[src/rtl/karatsuba_pkg.sv]
// Shared types and width helpers for the sequential Karatsuba multiplier.
package karatsuba_pkg;

    typedef enum logic [2:0] {
        IDLE   = 3'd0,
        MUL_HH = 3'd1,
        MUL_LL = 3'd2,
        MUL_MM = 3'd3,
        DONE   = 3'd4
    } state_t;

    function automatic int half_w(input int n);
        return n / 2;
    endfunction

    function automatic int mid_w(input int n);
        return n + 2;
    endfunction

endpackage

[src/rtl/karatsuba.sv]
// Combinational unsigned NxN multiplier, one Karatsuba split over plain half-width products.
module karatsuba #(
    parameter int N = 8
) (
    input  logic [N-1:0]   A,
    input  logic [N-1:0]   B,
    output logic [2*N-1:0] C
);

    localparam int H = N / 2;

    generate
        if (N < 4) begin : g_leaf
            assign C = {{N{1'b0}}, A} * {{N{1'b0}}, B};
        end else begin : g_split
            logic [H:0]     sa;
            logic [H:0]     sb;
            logic [2*H-1:0] p_hh;
            logic [2*H-1:0] p_ll;
            logic [2*H+1:0] p_ss;
            logic [2*H+1:0] mid;

            assign sa   = {1'b0, A[H-1:0]} + {1'b0, A[N-1:H]};
            assign sb   = {1'b0, B[H-1:0]} + {1'b0, B[N-1:H]};
            assign p_hh = {{H{1'b0}}, A[N-1:H]} * {{H{1'b0}}, B[N-1:H]};
            assign p_ll = {{H{1'b0}}, A[H-1:0]} * {{H{1'b0}}, B[H-1:0]};
            assign p_ss = {{(H+1){1'b0}}, sa} * {{(H+1){1'b0}}, sb};
            // Cross term ah*bl + al*bh is never negative, so unsigned subtraction is exact.
            assign mid  = p_ss - {2'b00, p_hh} - {2'b00, p_ll};
            assign C    = {p_hh, p_ll} + ({{(N-2){1'b0}}, mid} << H);
        end
    endgenerate

endmodule

[src/rtl/karatsuba_seq.sv]
// Multi-cycle NxN multiplier sharing one karatsuba #(N/2) across P3, P2, P1.
// Optional KARATSUBA_SEQ_SKIP_EN skips MUL_MM when either middle difference is zero.
module karatsuba_seq
    import karatsuba_pkg::*;
#(
    parameter int N = 16
) (
    input  logic           clk,
    input  logic           rst_n,
    input  logic           in_valid,
    output logic           in_ready,
    input  logic [N-1:0]   A,
    input  logic [N-1:0]   B,
    output logic           out_valid,
    input  logic           out_ready,
    output logic [2*N-1:0] C,
    output logic           busy
);

    localparam int HALF  = half_w(N);
    localparam int MID_W = mid_w(N);
    localparam int CW    = 2 * N;

    state_t state, state_nxt;

    logic [HALF-1:0] a_h, a_l, b_h, b_l;
    logic [HALF-1:0] abs_a_m, abs_b_m;
    logic            sign;
    logic [N-1:0]    p3, p2;
    logic [HALF-1:0] mul_a, mul_b;
    logic [N-1:0]    mul_p;
    logic signed [HALF:0] a_m, b_m;
    logic            accept;
`ifdef KARATSUBA_SEQ_SKIP_EN
    logic            zero_m;
`endif

    function automatic logic [HALF-1:0] abs_diff(input logic signed [HALF:0] v);
        logic signed [HALF:0] neg;
        neg = -v;
        return v[HALF] ? neg[HALF-1:0] : v[HALF-1:0];
    endfunction

    // mid = P3 + P2 -/+ P1 stays in [0, 2^(N+1)), so the widened add never overflows.
    function automatic logic [CW-1:0] recombine(input logic [N-1:0] hh,
                                                input logic [N-1:0] ll,
                                                input logic [N-1:0] mm,
                                                input logic         neg);
        logic signed [MID_W-1:0] mid;
        logic [CW-1:0]           mid_ext;
        mid = $signed({2'b00, hh}) + $signed({2'b00, ll});
        mid = neg ? (mid - $signed({2'b00, mm})) : (mid + $signed({2'b00, mm}));
        mid_ext = CW'($unsigned(mid));
        return {hh, {N{1'b0}}} + (mid_ext << HALF) + CW'(ll);
    endfunction

    assign a_m    = $signed({1'b0, A[HALF-1:0]}) - $signed({1'b0, A[N-1:HALF]});
    assign b_m    = $signed({1'b0, B[N-1:HALF]}) - $signed({1'b0, B[HALF-1:0]});
    assign accept = in_valid && in_ready;

    karatsuba #(.N(HALF)) u_mul (
        .A (mul_a),
        .B (mul_b),
        .C (mul_p)
    );

    always_ff @(posedge clk or negedge rst_n) begin
        if (!rst_n) state <= IDLE;
        else        state <= state_nxt;
    end

    always_comb begin
        state_nxt = state;
        case (state)
            IDLE:   if (in_valid) state_nxt = MUL_HH;
            MUL_HH: state_nxt = MUL_LL;
`ifdef KARATSUBA_SEQ_SKIP_EN
            MUL_LL: state_nxt = zero_m ? DONE : MUL_MM;
`else
            MUL_LL: state_nxt = MUL_MM;
`endif
            MUL_MM: state_nxt = DONE;
            DONE:   if (out_ready) state_nxt = IDLE;
            default: state_nxt = IDLE;
        endcase
    end

    // Multiplier inputs park at zero outside the three product states.
    always_comb begin
        in_ready  = (state == IDLE);
        busy      = (state != IDLE);
        out_valid = (state == DONE);
        mul_a     = '0;
        mul_b     = '0;
        case (state)
            MUL_HH: begin mul_a = a_h;     mul_b = b_h;     end
            MUL_LL: begin mul_a = a_l;     mul_b = b_l;     end
            MUL_MM: begin mul_a = abs_a_m; mul_b = abs_b_m; end
            default: ;
        endcase
    end

    always_ff @(posedge clk or negedge rst_n) begin
        if (!rst_n) begin
            a_h     <= '0;
            a_l     <= '0;
            b_h     <= '0;
            b_l     <= '0;
            abs_a_m <= '0;
            abs_b_m <= '0;
            sign    <= 1'b0;
            p3      <= '0;
            p2      <= '0;
            C       <= '0;
`ifdef KARATSUBA_SEQ_SKIP_EN
            zero_m  <= 1'b0;
`endif
        end else begin
            if (accept) begin
                a_h     <= A[N-1:HALF];
                a_l     <= A[HALF-1:0];
                b_h     <= B[N-1:HALF];
                b_l     <= B[HALF-1:0];
                abs_a_m <= abs_diff(a_m);
                abs_b_m <= abs_diff(b_m);
                sign    <= a_m[HALF] ^ b_m[HALF];
`ifdef KARATSUBA_SEQ_SKIP_EN
                zero_m  <= (a_m == '0) || (b_m == '0);
`endif
            end
            case (state)
                MUL_HH: p3 <= mul_p;
                MUL_LL: begin
                    p2 <= mul_p;
`ifdef KARATSUBA_SEQ_SKIP_EN
                    if (zero_m) C <= recombine(p3, mul_p, '0, sign);
`endif
                end
                MUL_MM: C <= recombine(p3, p2, mul_p, sign);
                default: ;
            endcase
        end
    end

endmodule

[config.mk]
export PLATFORM = asap7
export DESIGN_NAME = karatsuba_seq
export DESIGN_NICKNAME = d
export VERILOG_FILES = /design/src/rtl/karatsuba_pkg.sv /design/src/rtl/karatsuba.sv /design/src/rtl/karatsuba_seq.sv
export SDC_FILE = /design/constraint.sdc
export NUM_CORES = 1
export LEC_CHECK = 0
export BUFFER_PORTS_ARGS = -buffer_cell BUFx4_ASAP7_75t_R
export CAP_MARGIN = 0
export CORE_UTILIZATION = 57
export CORNER = TC
export DETAILED_ROUTE_END_ITERATION = 10
export PLACE_DENSITY = 0.8
export SLEW_MARGIN = 15
export SYNTH_ARGS = -nofsm -noshare
export SYNTH_HDL_FRONTEND = slang
export SYNTH_SLANG_ARGS = --single-unit
export TNS_END_PERCENT = 10
[constraint.sdc]
# times in ps, capacitances in fF
create_clock -name clk -period 1625 [get_ports clk]
set_input_delay 81.25 -clock clk [delete_from_list [all_inputs] [get_ports clk]]
set_output_delay 81.25 -clock clk [all_outputs]
set_load 1 [all_outputs]
## Word level (Yosys, flattened, before mapping)

Cells that the tools add are included.

- Register bits after elaboration: 116
- Output and inout bits: 35
- Bits of input ports: 36
- Word-level logic and storage cells: 47

- Bitwise logic cells: 1
- Reductions and logical operators: 4
- Add/sub/neg operators: 14
- Multipliers: 3
- Eq/ne operators: 6
- Muxes and demuxes: 8

Operator list:

| kind | count |
|---|---|
| case mux 8 bit (3 select lines) | 2 |
| adder 32 x 16 -> 32 bit | 1 |
| adder 32 x 26 -> 32 bit | 1 |
| subtractor 10 x 8 -> 10 bit | 2 |
| adder 17 x 16 -> 18 bit | 1 |
| 2-to-1 mux 18 bit | 1 |
| subtractor 17 x 16 -> 18 bit | 1 |
| subtractor 8 x 8 -> 9 bit | 2 |
| adder 16 x 16 -> 17 bit | 1 |
| adder 16 x 14 -> 16 bit | 1 |
| multiplier 4 x 4 -> 8 bit | 2 |
| 2-to-1 mux 8 bit | 2 |
| negator 8 bit | 2 |
| case mux 3 bit (5 select lines) | 1 |
| adder 4 x 4 -> 5 bit | 2 |
| multiplier 5 x 5 -> 10 bit | 1 |
| == test 3 x 2 -> 1 bit (second input constant) | 2 |
| 2-to-1 mux 3 bit | 2 |
| == test 3 x 1 -> 1 bit (second input constant) | 1 |
| == test 3 bit (second input constant) | 1 |
| zero test 3 bit | 1 |
| nonzero test 3 bit | 1 |
| != test 2 x 1 -> 1 bit (second input constant) | 1 |
| != test 2 bit (second input constant) | 1 |
| 3 further kinds | 3 |

## Longest topological paths before layout

Gate-level depths: netlist (run 1).

- Word-level depth: 11
- Mapped depth: 50
- Depth with buffers taken out: 46

## Cells and area by module

From an unflattened synthesis (run 1), not the netlist that was laid out.

- Cells, all modules: 1,480
- Area, all modules: 189.248 um^2

Modules (own cells, without submodules):

| module | seq. area each (um^2) | area each (um^2) | times used | cells an instance |
|---|---|---|---|---|
| karatsuba_seq | 43.973 | 142.082 | 1 | 1,073 |
| karatsuba | 0.000 | 47.166 | 1 | 407 |

## Worst setup path after synthesis (run 1)

OpenSTA, ideal clock, no wires.

- Path type: flip-flop to flip-flop
- Start: register state[1]
- End: register C[31]
- Required time: 1,605.3 ps
- Stages on the path, launching flop included: 49
- Slack: -60.4 ps
- Setup time: 19.7 ps
- Buffers on the path: 5
- Period minus slack after synthesis: 1,685.4 ps
- Arrival: 1,665.7 ps
- Path through: DFFASRHQNx1 -> BUFx6f -> BUFx3 -> BUFx2 -> OR3x1 -> AOI21x1 -> BUFx2 -> AND2x2 -> FAx1 -> INVx1 -> FAx1 -> FAx1 -> INVx1 -> FAx1 -> INVx1 -> FAx1 -> INVx1 -> FAx1 -> [... 13 more ...] -> AO21x1 -> NAND3x1 -> AND2x2 -> FAx1 -> INVx1 -> OAI21x1 -> OA211x2 -> AO21x1 -> FAx1 -> BUFx2 -> OR2x2 -> INVx1 -> AND4x1 -> OR4x1 -> AND3x1 -> OA31x2 -> OR4x1 -> AND3x2

- Cells in the longest elaborated chain, start to end: 11
- Elaborated cells between the ends (all ways): 18
- Classes of those cells: 9 x add/sub; 3 x mul; 3 x eq/ne; 3 x mux

RTL lines:

| item | line | RTL |
|---|---|---|
| start: declaration | karatsuba_seq.sv:24 | `state_t state, state_nxt;` |
| start signal: assignment | karatsuba_seq.sv:69 | `else state <= state_nxt;` |
| == test 3 x 2 -> 1 bit / == test 3 x 1 -> 1 bit (equally long branches) | karatsuba_seq.sv:95 | `case (state)` |
| case mux 8 bit (3 select lines) | karatsuba_seq.sv:95 |  |
| adder 4 x 4 -> 5 bit, on equally long branches | karatsuba.sv:23, karatsuba.sv:24 |  |
| multiplier 5 x 5 -> 10 bit | karatsuba.sv:27 | `assign p_ss = {{(H+1){1'b0}}, sa} * {{(H+1){1'b0}}, sb};` |
| subtractor 10 x 8 -> 10 bit (2 in series) | karatsuba.sv:29 | `assign mid = p_ss - {2'b00, p_hh} - {2'b00, p_ll};` |
| adder 16 x 14 -> 16 bit * | karatsuba.sv:30 | `assign C = {p_hh, p_ll} + ({{(N-2){1'b0}}, mid} << H);` |
| net mul_p[11] | karatsuba_seq.sv:31 | `logic [N-1:0] mul_p;` |
| adder 17 x 16 -> 18 bit / subtractor 17 x 16 -> 18 bit (equally long branches) | karatsuba_seq.sv:52 | `mid = neg ? (mid - $signed({2'b00, mm})) : (mid + $signed({2'b00, mm}));` |
| 2-to-1 mux 18 bit * | karatsuba_seq.sv:52 |  |
| adder 32 x 26 -> 32 bit * | karatsuba_seq.sv:54 | `return {hh, {N{1'b0}}} + (mid_ext << HALF) + CW'(ll);` |
| adder 32 x 16 -> 32 bit * | karatsuba_seq.sv:54 |  |
| end signal: assignment | karatsuba_seq.sv:139 | `MUL_MM: C <= recombine(p3, p2, mul_p, sign);` |
| end: declaration | karatsuba_seq.sv:16 | `output logic [2*N-1:0] C,` |

The timed path passes the listed nets; every way through them passes the cells marked *.
A chain may end at the register's enable or synchronous reset.

## Worst setup path in the final report (run 1)

- Start: register state[1]
- End: register C[29]

- Cells in the longest elaborated chain, start to end: 11
- Elaborated cells between the ends (all ways): 18
- Classes of those cells: 9 x add/sub; 3 x mul; 3 x eq/ne; 3 x mux

RTL lines:

| item | line |
|---|---|
| == test 3 x 2 -> 1 bit, or another cell as far along | karatsuba_seq.sv:95, karatsuba_seq.sv:131 |
| case mux 8 bit (3 select lines) | karatsuba_seq.sv:95 |
| adder 4 x 4 -> 5 bit, on equally long branches | karatsuba.sv:23, karatsuba.sv:24 |
| multiplier 5 x 5 -> 10 bit | karatsuba.sv:27 |
| subtractor 10 x 8 -> 10 bit (2 in series) | karatsuba.sv:29 |
| adder 16 x 14 -> 16 bit | karatsuba.sv:30 |
| adder 17 x 16 -> 18 bit / subtractor 17 x 16 -> 18 bit (equally long branches) | karatsuba_seq.sv:52 |
| 2-to-1 mux 18 bit | karatsuba_seq.sv:52 |
| adder 32 x 26 -> 32 bit | karatsuba_seq.sv:54 |
| adder 32 x 16 -> 32 bit | karatsuba_seq.sv:54 |

Parallel ways exist; a longest one is shown, timed or not.

==> impl_metrics.tcl, run 1 <==
set metrics [dict create \
    die_w_microns 19.0 \
    clk_latency_ps 91 \
    cp-end-kind "register" \
    run_status "finished with violations" \
    cts_root_buffer "BUFx4" \
    hold_viol_final 0 \
    seq_area_frac_synth_pct 26.7 \
    rsz0062_at_grt "true" \
    dpl_worst_slack_ps -28.8 \
    min-delay-start "B[7]" \
    pin_count 71 \
    fp-row-count 62 \
    setup_viol 6 \
    nFillCells 1433 \
    avgSynthCellArea_sq_um 0.130 \
    nNetsFinal 1620 \
    port_buffers 70 \
    fmax_mhz 610 \
    critical_path_required_ps 1689 \
    seq_area_sq_um 44.0 \
    startpoint "state[1]" \
    r2r_start "state[1]" \
    multi_input_area_sq_um 107 \
    drive_gt1_share_pct 36.1 \
    cts_max_path_buffers 2 \
    async_reset_ff_share_pct 100 \
    synth_cells 1272 \
    start_kind "register" \
    cts_sinks 116 \
    dr.pass1.iters 4 \
    vias_per_cell 6.93 \
    ant_nets 0 \
    maxCapViolCount 0 \
    finalCoreUtilization_pct 66.5 \
    antenna_cells 0 \
    route.vias.total 11300 \
    finClkSkew_ps 12.9 \
    clk_pin_slew_ps 18 \
    wl_m3_microns 1850 \
    cts_tree "done" \
    numCtsBuffers 17 \
    synthDistinctLibCells 43 \
    m2_length_microns 1040 \
    wl_per_cell_microns 1.96 \
    arrival_ps 1703 \
    die_h_microns 19.0 \
    violations "setup timing" \
    htree_levels 4 \
    netlist_area_sq_um 165 \
    grt-ovfl-total 0 \
    grt_pass1_wl_microns 5260 \
    slew_viol_final 0 \
    track_usage_pct 11.1 \
    route.detailed.drc 0 \
    syn_to_final_growth_pct 14.6 \
    hpwl_microns 2580 \
    die-area_sq_um 361 \
    grt_max_degree 61 \
    cts_hold_buf 0 \
    worst_slew_pin_slew_ps 228 \
    setup_tns_ps -33.9 \
    dr_wl_m4_microns 261 \
    finalCritPeriodShare_pct 101 \
    yosys_warnings 1 \
    synth-seq-cells 116 \
    holdCritPathClass "input pin to register" \
    setup_ws_ps -13.3 \
    core_area_sq_um 284 \
    cp_slowest_stage_delay_ps 69 \
    crit_slowest_cell "FAx1" \
    crit_top_cell "FAx1" \
    synth-main-ff-cell "DFFASRHQNx1" \
    maxSlewHeadroom_pct 28.7 \
    wirelength_microns 3200 \
    first_iter_violations 285 \
    min_period_ps 1638 \
    critPathKind "register to register" \
    grt_pass1_vias 10800 \
    initial_core_util_pct 58.1 \
    routabilityCongestion 0.589 \
    cp_max_fo 7 \
]
[synth_stat cells (14+ instances only)]
| master | count | area (sq um) |
|---|---|---|
| AND2x2 | 78 | 6.82 |
| AND3x1 | 37 | 3.24 |
| AO21x1 | 110 | 9.62 |
| AOI21x1 | 20 | 2.33 |
| BUFx2 | 55 | 4.01 |
| DFFASRHQNx1 | 116 | 44.0 |
| FAx1 | 89 | 18.2 |
| INVx1 | 190 | 8.31 |
| MAJx2 | 22 | 2.89 |
| NAND2x1 | 93 | 8.14 |
| NOR2x1 | 77 | 6.74 |
| OA211x2 | 17 | 1.98 |
| OA21x2 | 67 | 6.84 |
| OAI21x1 | 14 | 1.63 |
| OR2x2 | 26 | 2.27 |
| OR3x1 | 36 | 3.15 |
| XNOR2x2 | 81 | 13.0 |
| XOR2x2 | 34 | 5.45 |
[critical path, delay by kind of cell, from the launching register on]
kind	cells	cell delay [ps]
AND/OR/NAND/NOR	11	306
adder cells (fa/ha/maj)	14	658
buffers and inverters	17	371
AO/OA/AOI/OAI	4	92
XOR/XNOR	3	112
flip-flops	1	66
[cell type report]
| type | instances | share of cell area, % |
|---|---|---|
| Clock buffer | 17 | 1.78 |
| Tap cell | 124 | 1.91 |
| Clock inverter | 15 | 1.13 |
| Timing Repair Buffer | 153 | 7.84 |
| Sequential cell | 116 | 23.3 |
| Inverter | 196 | 4.62 |
| Multi-Input combinational cell | 895 | 56.7 |
| Tie cell | 116 | 2.69 |
[metrics by stage]
stage / hold WS (ps) / cells / cell area [sq um]
2_1_floorplan: 60.1 / 1387 / 170
3_3_place_gp: 63.8 / 1584 / 182
3_5_place_dp: 67.3 / 1584 / 182
4_1_cts: 19.6 / 1618 / 187
5_1_grt: 14.0 / 1632 / 189
6_report: 18.2 / 1632 / 189
[sequential cells by signal, indices dropped and copies added, names as in the netlist]
register / cells
sign: 1
b_l: 8
abs_a_m: 8
abs_b_m: 8
state: 3
b_h: 8
C: 32
a_h: 8
p2: 16
p3: 16
a_l: 8
[metal layers]
metal,track usage (%),part of all wire (%),vias up
M2,23.0,32,6377
M4,2.37,8.2,50
M5,1.61,1.3,0
M6,0,0,0
M3,26.3,58,625
M1,-,-,4260
M7,0,0,-
[placed cells by master, fill, tap and decap left out, types with 4 or more instances in the layout]
cell,instances
INVx3,4
AND2x2,75
NAND3x1,5
OR2x2,26
AO21x1,110
OR4x1,13
INVx1,190
MAJx2,22
AND3x1,37
DFFASRHQNx1,116
INVx2,4
BUFx6f,7
OAI22x1,6
AOI221x1,6
BUFx10,16
AO221x1,9
OR3x1,36
BUFx3,76
FAx1,89
XNOR2x2,81
OAI21x1,14
AND4x1,6
AO32x1,5
AO211x2,10
OA211x2,17
NAND2x1,93
XOR2x2,34
AOI21x1,20
AO31x2,4
NOR2x1,77
OA21x2,67
OA31x2,7
AOI211x1,5
TIEHIx1,116
BUFx4,71
INVx6,4
[final timing paths]
kind                           to  depth (start not counted)  slack, ps
hold reg to reg              C[2]                          2         66
setup reg to reg            C[29]                         49        -13
setup / recovery            C[29]                         49        -13
hold / removal             b_l[7]                          2         18
max in group asynchronous  a_l[7]                          2       1452
min in group asynchronous   C[10]                          1         20
[cell families after synthesis]
kind of cell    Yosys count  share of synthesized area [%]
simple gates            379                           20.7
compound gates          290                           20.3
buf+inv                 260                           8.36
flops                   116                           26.7
xor+xnor                115                           11.2
fa+ha+maj               111                           12.8
other cells               1                         0.0265
[repair_timing]
action / in CTS / in global routing
endpoints found under the setup margin: 8 / 8
pin swaps: 1 / 37
setup buffers: 2 / 15
gates resized for setup: 0 / 9
Power of run 1 is not shown: default switching activity piles up to over one toggle a cycle in this logic, so the estimate is an artifact.
==> run 2: changes to the inputs <==
Settings changed: BUFFER_PORTS_ARGS -buffer_cell BUFx4_ASAP7_75t_R to unset, CORE_UTILIZATION 57 to 59, DONT_BUFFER_PORTS set to 1.
==> run 2 against run 1 <==
Against the previous run:
- the run still ends with setup timing unresolved
- critical path depth did not move
- clock skew is 6.4 ps lower
- count of clock-buffer cells in the layout rose by 4
- setup slack better by 13 ps
- cell count fell by 2.8%
- design area fell by 3.1%
- sequential cell count stayed put
- sequential share of layout area is 0.75 points higher
- register-to-register slack improved by 13 ps
- via count rose by 0.47%
- maximum frequency up 0.78%
- first-iteration DRC count is 3.9% higher
- critical path type unchanged
- largest cell class unchanged
==> impl_metrics.tcl, run 2 (same netlist as run 1, synthesis figures left out) <==
set metrics [dict create \
    htree_levels 4 \
    fp-row-count 61 \
    finalInstanceArea_sq_um 183 \
    hold_viol_final 0 \
    wl_m3_microns 1880 \
    cts_root_buffer "BUFx4" \
    dr_wl_m4_microns 309 \
    worst_slew_pin_slew_ps 271 \
    slew_viol_final 0 \
    setup_ws_ps -0.749 \
    crit_top_cell "FAx1" \
    cp_max_fo 6 \
    antenna_cells 0 \
    die_w_microns 18.7 \
    start_kind "register" \
    port_buffers 0 \
    clk_latency_ps 84 \
    finalCoreUtilization_pct 66.6 \
    wl_per_cell_microns 2.04 \
    core_area_sq_um 275 \
    fmax_mhz 615 \
    grt_pass1_wl_microns 5200 \
    layout_common_cells "190 x INVx1, 116 x DFFASRHQNx1, 116 x TIEHIx1" \
    min_period_ps 1626 \
    grt_max_degree 117 \
    largest_register_ffs 32 \
    placed_area_sq_um 174 \
    critPathKind "register to register" \
    final_common_cell "INVx1" \
    finClkSkew_ps 6.48 \
    clk_pin_slew_ps 17 \
    holdCritPathClass "input pin to async pin" \
    setup_viol 1 \
    vias_per_cell 7.17 \
    hpwl_microns 2540 \
    rsz0062_at_grt "true" \
    largest-register "C" \
    first_iter_violations 296 \
    run_status "finished with violations" \
    cts_max_path_buffers 2 \
    cts_sinks 116 \
    initial_core_util_pct 60.0 \
    syn_to_final_growth_pct 11.1 \
    violations "setup timing" \
    top_regs "C: 32 flops, p2: 16 flops, p3: 16 flops" \
    maxCapViolCount 0 \
    drive_gt1_share_pct 34.2 \
    die-area_sq_um 350 \
    m2_length_microns 1000 \
    crit_slowest_cell "FAx1" \
    arrival_ps 1691 \
    critical_path_required_ps 1690 \
    cp_top_family "adder cells" \
    cp_slowest_stage_delay_ps 73 \
    grt-ovfl-total 0 \
    ant_nets 0 \
    path_buf_inv 16 \
    maxSlewHeadroom_pct 15.4 \
    routabilityCongestion 0.601 \
    grt_pass1_vias 10600 \
    route.detailed.drc 0 \
    wirelength_microns 3240 \
    cp-end-kind "register" \
    nNetsFinal 1577 \
    numCtsBuffers 17 \
    cts_tree "done" \
    die_h_microns 18.7 \
    route.vias.total 11400 \
    finalCritPeriodShare_pct 100 \
    pin_count 71 \
    track_usage_pct 11.4 \
    dr.pass1.iters 6 \
]
run 2: through the flow:
step	setup TNS [ps]	hold WS, ps	cells	setup WS (ps)
4_1_cts	0	0.194	1565	0.00233
3_3_place_gp	0	62.6	1506	14.0
5_1_grt	-518	4.85	1586	-77.1
2_1_floorplan	-94.5	60.1	1387	-27.9
6_report	-0.749	6.49	1586	-0.749
3_5_place_dp	-211	62.4	1506	-41.4
run 2: cell type report:
| cell class | instances | area, sq um |
|---|---|---|
| Multi-Input combinational cell | 895 | 107 |
| Fill cell | 1336 | 91.8 |
| Sequential cell | 116 | 44.0 |
| Timing Repair Buffer | 110 | 9.56 |
| Inverter | 196 | 8.72 |
| Tie cell | 116 | 5.07 |
| Clock buffer | 21 | 4.16 |
| Tap cell | 122 | 3.56 |
| Clock inverter | 10 | 0.860 |
run 2: what timing repair did:
item / CTS / global route
endpoints found under the hold margin: 139 / 7
setup buffers: 4 / 14
setup endpoints to repair: 8 / 8
pin swaps: 7 / 27
hold buffers: 24 / 7
run 2: path summary, 6_finish.rpt:
path                                start        to  slack [ps]  depth (start not counted)
worst max-delay path             state[0]     C[29]        -0.7                         49
min in group clk                out_ready  state[2]           8                          2
worst min register to register      C[26]     C[26]          63                          1
worst min-delay path                rst_n     C[17]           6                          1
worst max register to register   state[0]     C[29]        -0.7                         49
max in group asynchronous           rst_n    b_l[7]        1522                          1
run 2: routing by layer:
metal  vias up  global-route usage [%]  part of all wire (%)
M7           -                       0                     0
M6           0                       0                     0
M5           0                    1.70                   1.3
M4          44                    2.35                   9.5
M3         671                    27.7                    58
M2        6476                    23.2                    31
M1        4174                       -                     -
run 2: worst register-to-register path, delay by kind of cell (launching register included):
kind,cells,stage delay [ps]
buffers and inverters,16,337
adders and majority gates,15,723
AOI/OAI and AO/OA,7,167
xor gates and xnor gates,1,40
DFF,1,73
and+or+nand+nor,10,268
Power of run 2 is left out for the same reason.
==> run 3: changes to the inputs <==
--- a/config.mk
+++ b/config.mk
@@ -6,4 +6,5 @@
 export NUM_CORES = 1
 export LEC_CHECK = 0
+export ABC_AREA = 1
 export CAP_MARGIN = 0
 export CORE_UTILIZATION = 59
==> constraint.sdc (replaced) <==
# times in ps, capacitances in fF
create_clock -name clk -period 1625 [get_ports clk]
set_input_delay 81.25 -clock clk [delete_from_list [all_inputs] [get_ports clk]]
set_output_delay 81.25 -clock clk [all_outputs]
set_load 10 [all_outputs]
==> run 3 against run 2 <==
Against the previous run:
- the flow now finishes without violations
- first-iteration DRC count is 24% lower
- area after synthesis down 2.1%
- clock skew rose by 0.76 ps
- core utilization is 1.4 points higher
- design area is 0.83% lower
- sequential cell count did not move
- maximum frequency is 1.4% higher
- sequential share of layout area increased by 0.20 points
- critical path depth unchanged
- die area down 1.9%
- global-route usage down 0.75 points
- non-clock buffer count shrank 4
==> impl_metrics.tcl, run 3 <==
set metrics [dict create \
    synth-main-ff-cell "DFFASRHQNx1" \
    fmax_mhz 624 \
    synth_area_leaders "DFFASRHQNx1 27%, NOR2x1 12%, FAx1 11%" \
    critical_path_required_ps 1690 \
    cts_max_path_buffers 2 \
    startpoint "state[2]" \
    min-delay-start "out_ready" \
    fp-row-count 60 \
    nNetsFinal 1606 \
    cts_sinks 116 \
    wirelength_microns 2980 \
    drive_gt1_share_pct 23.3 \
    m2_length_microns 950 \
    finClkSkew_ps 7.24 \
    routabilityCongestion 0.595 \
    pin_count 71 \
    grt_max_degree 117 \
    nFillCells 1317 \
    cp_top_family "adder cells" \
    numCtsBuffers 17 \
    wl_per_cell_microns 1.85 \
    rsz0062_at_grt "true" \
    route.detailed.drc 0 \
    port_buffers 0 \
    hold_viol_final 0 \
    initial_core_util_pct 60.5 \
    grt-ovfl-total 0 \
    async_reset_ff_share_pct 100 \
    grt_pass1_vias 10100 \
    setup_tns_ps 0 \
    layout_common_cells "227 x INVx1, 224 x NOR2x1, 135 x AO21x1" \
    die_h_microns 18.5 \
    path_buf_inv 17 \
    crit_top_cell "FAx1" \
    largest-register "C" \
    route.vias.total 10600 \
    finalInstanceArea_sq_um 182 \
    arrival_ps 1667 \
    maxCapViolCount 0 \
    clk_latency_ps 86 \
    vias_per_cell 6.57 \
    hold_slack_ps 10.7 \
    yosysTopAreaCell "DFFASRHQNx1" \
    min_period_ps 1603 \
    grt_pass1_wl_microns 4830 \
    dr.pass1.iters 5 \
    avgSynthCellArea_sq_um 0.126 \
    crit_slowest_cell "DFFASRHQNx1" \
    dr_wl_m4_microns 248 \
    htree_levels 4 \
    yosys_warnings 1 \
    final_common_cell "INVx1" \
    synth_common_cells "232 x INVx1, 225 x NOR2x1, 135 x AO21x1, 116 x DFFASRHQNx1, 89 x FAx1" \
    synthDistinctLibCells 39 \
    largest_register_ffs 32 \
    worst_slew_pin_slew_ps 215 \
    seq_area_frac_synth_pct 27.3 \
    start_kind "register" \
    synth_most_common_cell "INVx1" \
    r2r_start "state[2]" \
    top_regs "C: 32 flops, p2: 16 flops, p3: 16 flops" \
    cts_tree "done" \
    antenna_cells 0 \
    die_w_microns 18.5 \
    ant_nets 0 \
    run_status "finished clean" \
    core_area_sq_um 267 \
    hpwl_microns 2400 \
    clk_pin_slew_ps 15 \
    track_usage_pct 10.7 \
    holdCritPathClass "input pin to register" \
    placed_area_sq_um 169 \
    syn_to_final_growth_pct 12.5 \
    synth-seq-cells 116 \
    cts_root_buffer "BUFx4" \
    netlist_area_sq_um 161 \
    slew_viol_final 0 \
    cp-end-kind "register" \
    die-area_sq_um 344 \
    wl_m3_microns 1700 \
    cp_max_fo 5 \
    cp_slowest_stage_delay_ps 73 \
    finalCritPeriodShare_pct 98.6 \
    synth_cells 1285 \
    synth_top_area_share_pct 27.3 \
    first_iter_violations 226 \
    critPathKind "register to register" \
    maxSlewHeadroom_pct 32.9 \
    setup_viol 0 \
]
## run 3: final cells by class
class | instances | area, sq um | area share, %
flip-flops and latches | 116 | 44.0 | 24.2
clock buffers | 23 | 4.24 | 2.34
repair buffers | 106 | 10.0 | 5.53
repair inverters | 1 | 0.0583 | 0.0321
multi-input cells | 885 | 103 | 56.8
clock inverters | 9 | 0.846 | 0.466
well taps | 120 | 3.50 | 1.93
tie cells | 116 | 5.07 | 2.80
inverters | 238 | 10.7 | 5.88
## run 3: worst paths after layout
check                        endpoint  slack, ps  depth (start not counted)
min                          state[2]         11                          2
min in group asynchronous       C[23]         14                          2
max in group asynchronous      b_h[7]       1477                          3
max reg2reg                     C[27]         22                         49
max                             C[27]         22                         49
min reg2reg                abs_b_m[2]         61                          1
## run 3: metrics by stage
step / instances / util, % / worst slack (ps)
finish: 1614 / 68.0 / 22.5
global placement: 1510 / 63.4 / -53.0
global route: 1614 / 68.0 / -55.1
floorplan: 1400 / - / 9.52
detailed placement: 1510 / 63.4 / -100
CTS: 1575 / 66.4 / -5.05
## run 3: cells by family (layout without fill, tap and decap cells)
family | count (synthesis) | count (layout) | share of synthesized area (%)
compound gates | 249 | 249 | 15.7
xor+xnor | 117 | 117 | 11.7
fa+ha+maj | 93 | 93 | 11.6
buf+inv | 283 | 377 | 8.85
flops | 116 | 116 | 27.3
other cells | 1 | 116 | 0.0271
simple gates | 426 | 426 | 24.9
## run 3: what timing repair did
item	4_1_cts	5_1_grt
endpoints found under the hold margin	136	18
setup buffers	12	28
setup endpoints to repair	11	10
cloned	0	1
pin swaps	6	34
hold buffers	21	8
## run 3: metal layers
metal / vias to the layer above / part of all wire [%] / GRT usage, %
M5: 0 / 2.6 / 2.30
M2: 5996 / 32 / 22.1
M3: 541 / 57 / 24.8
M1: 4018 / - / -
M6: 0 / 0 / 0
M7: - / 0 / 0
M4: 53 / 8.3 / 2.33
Power of run 3 is left out for the same reason.
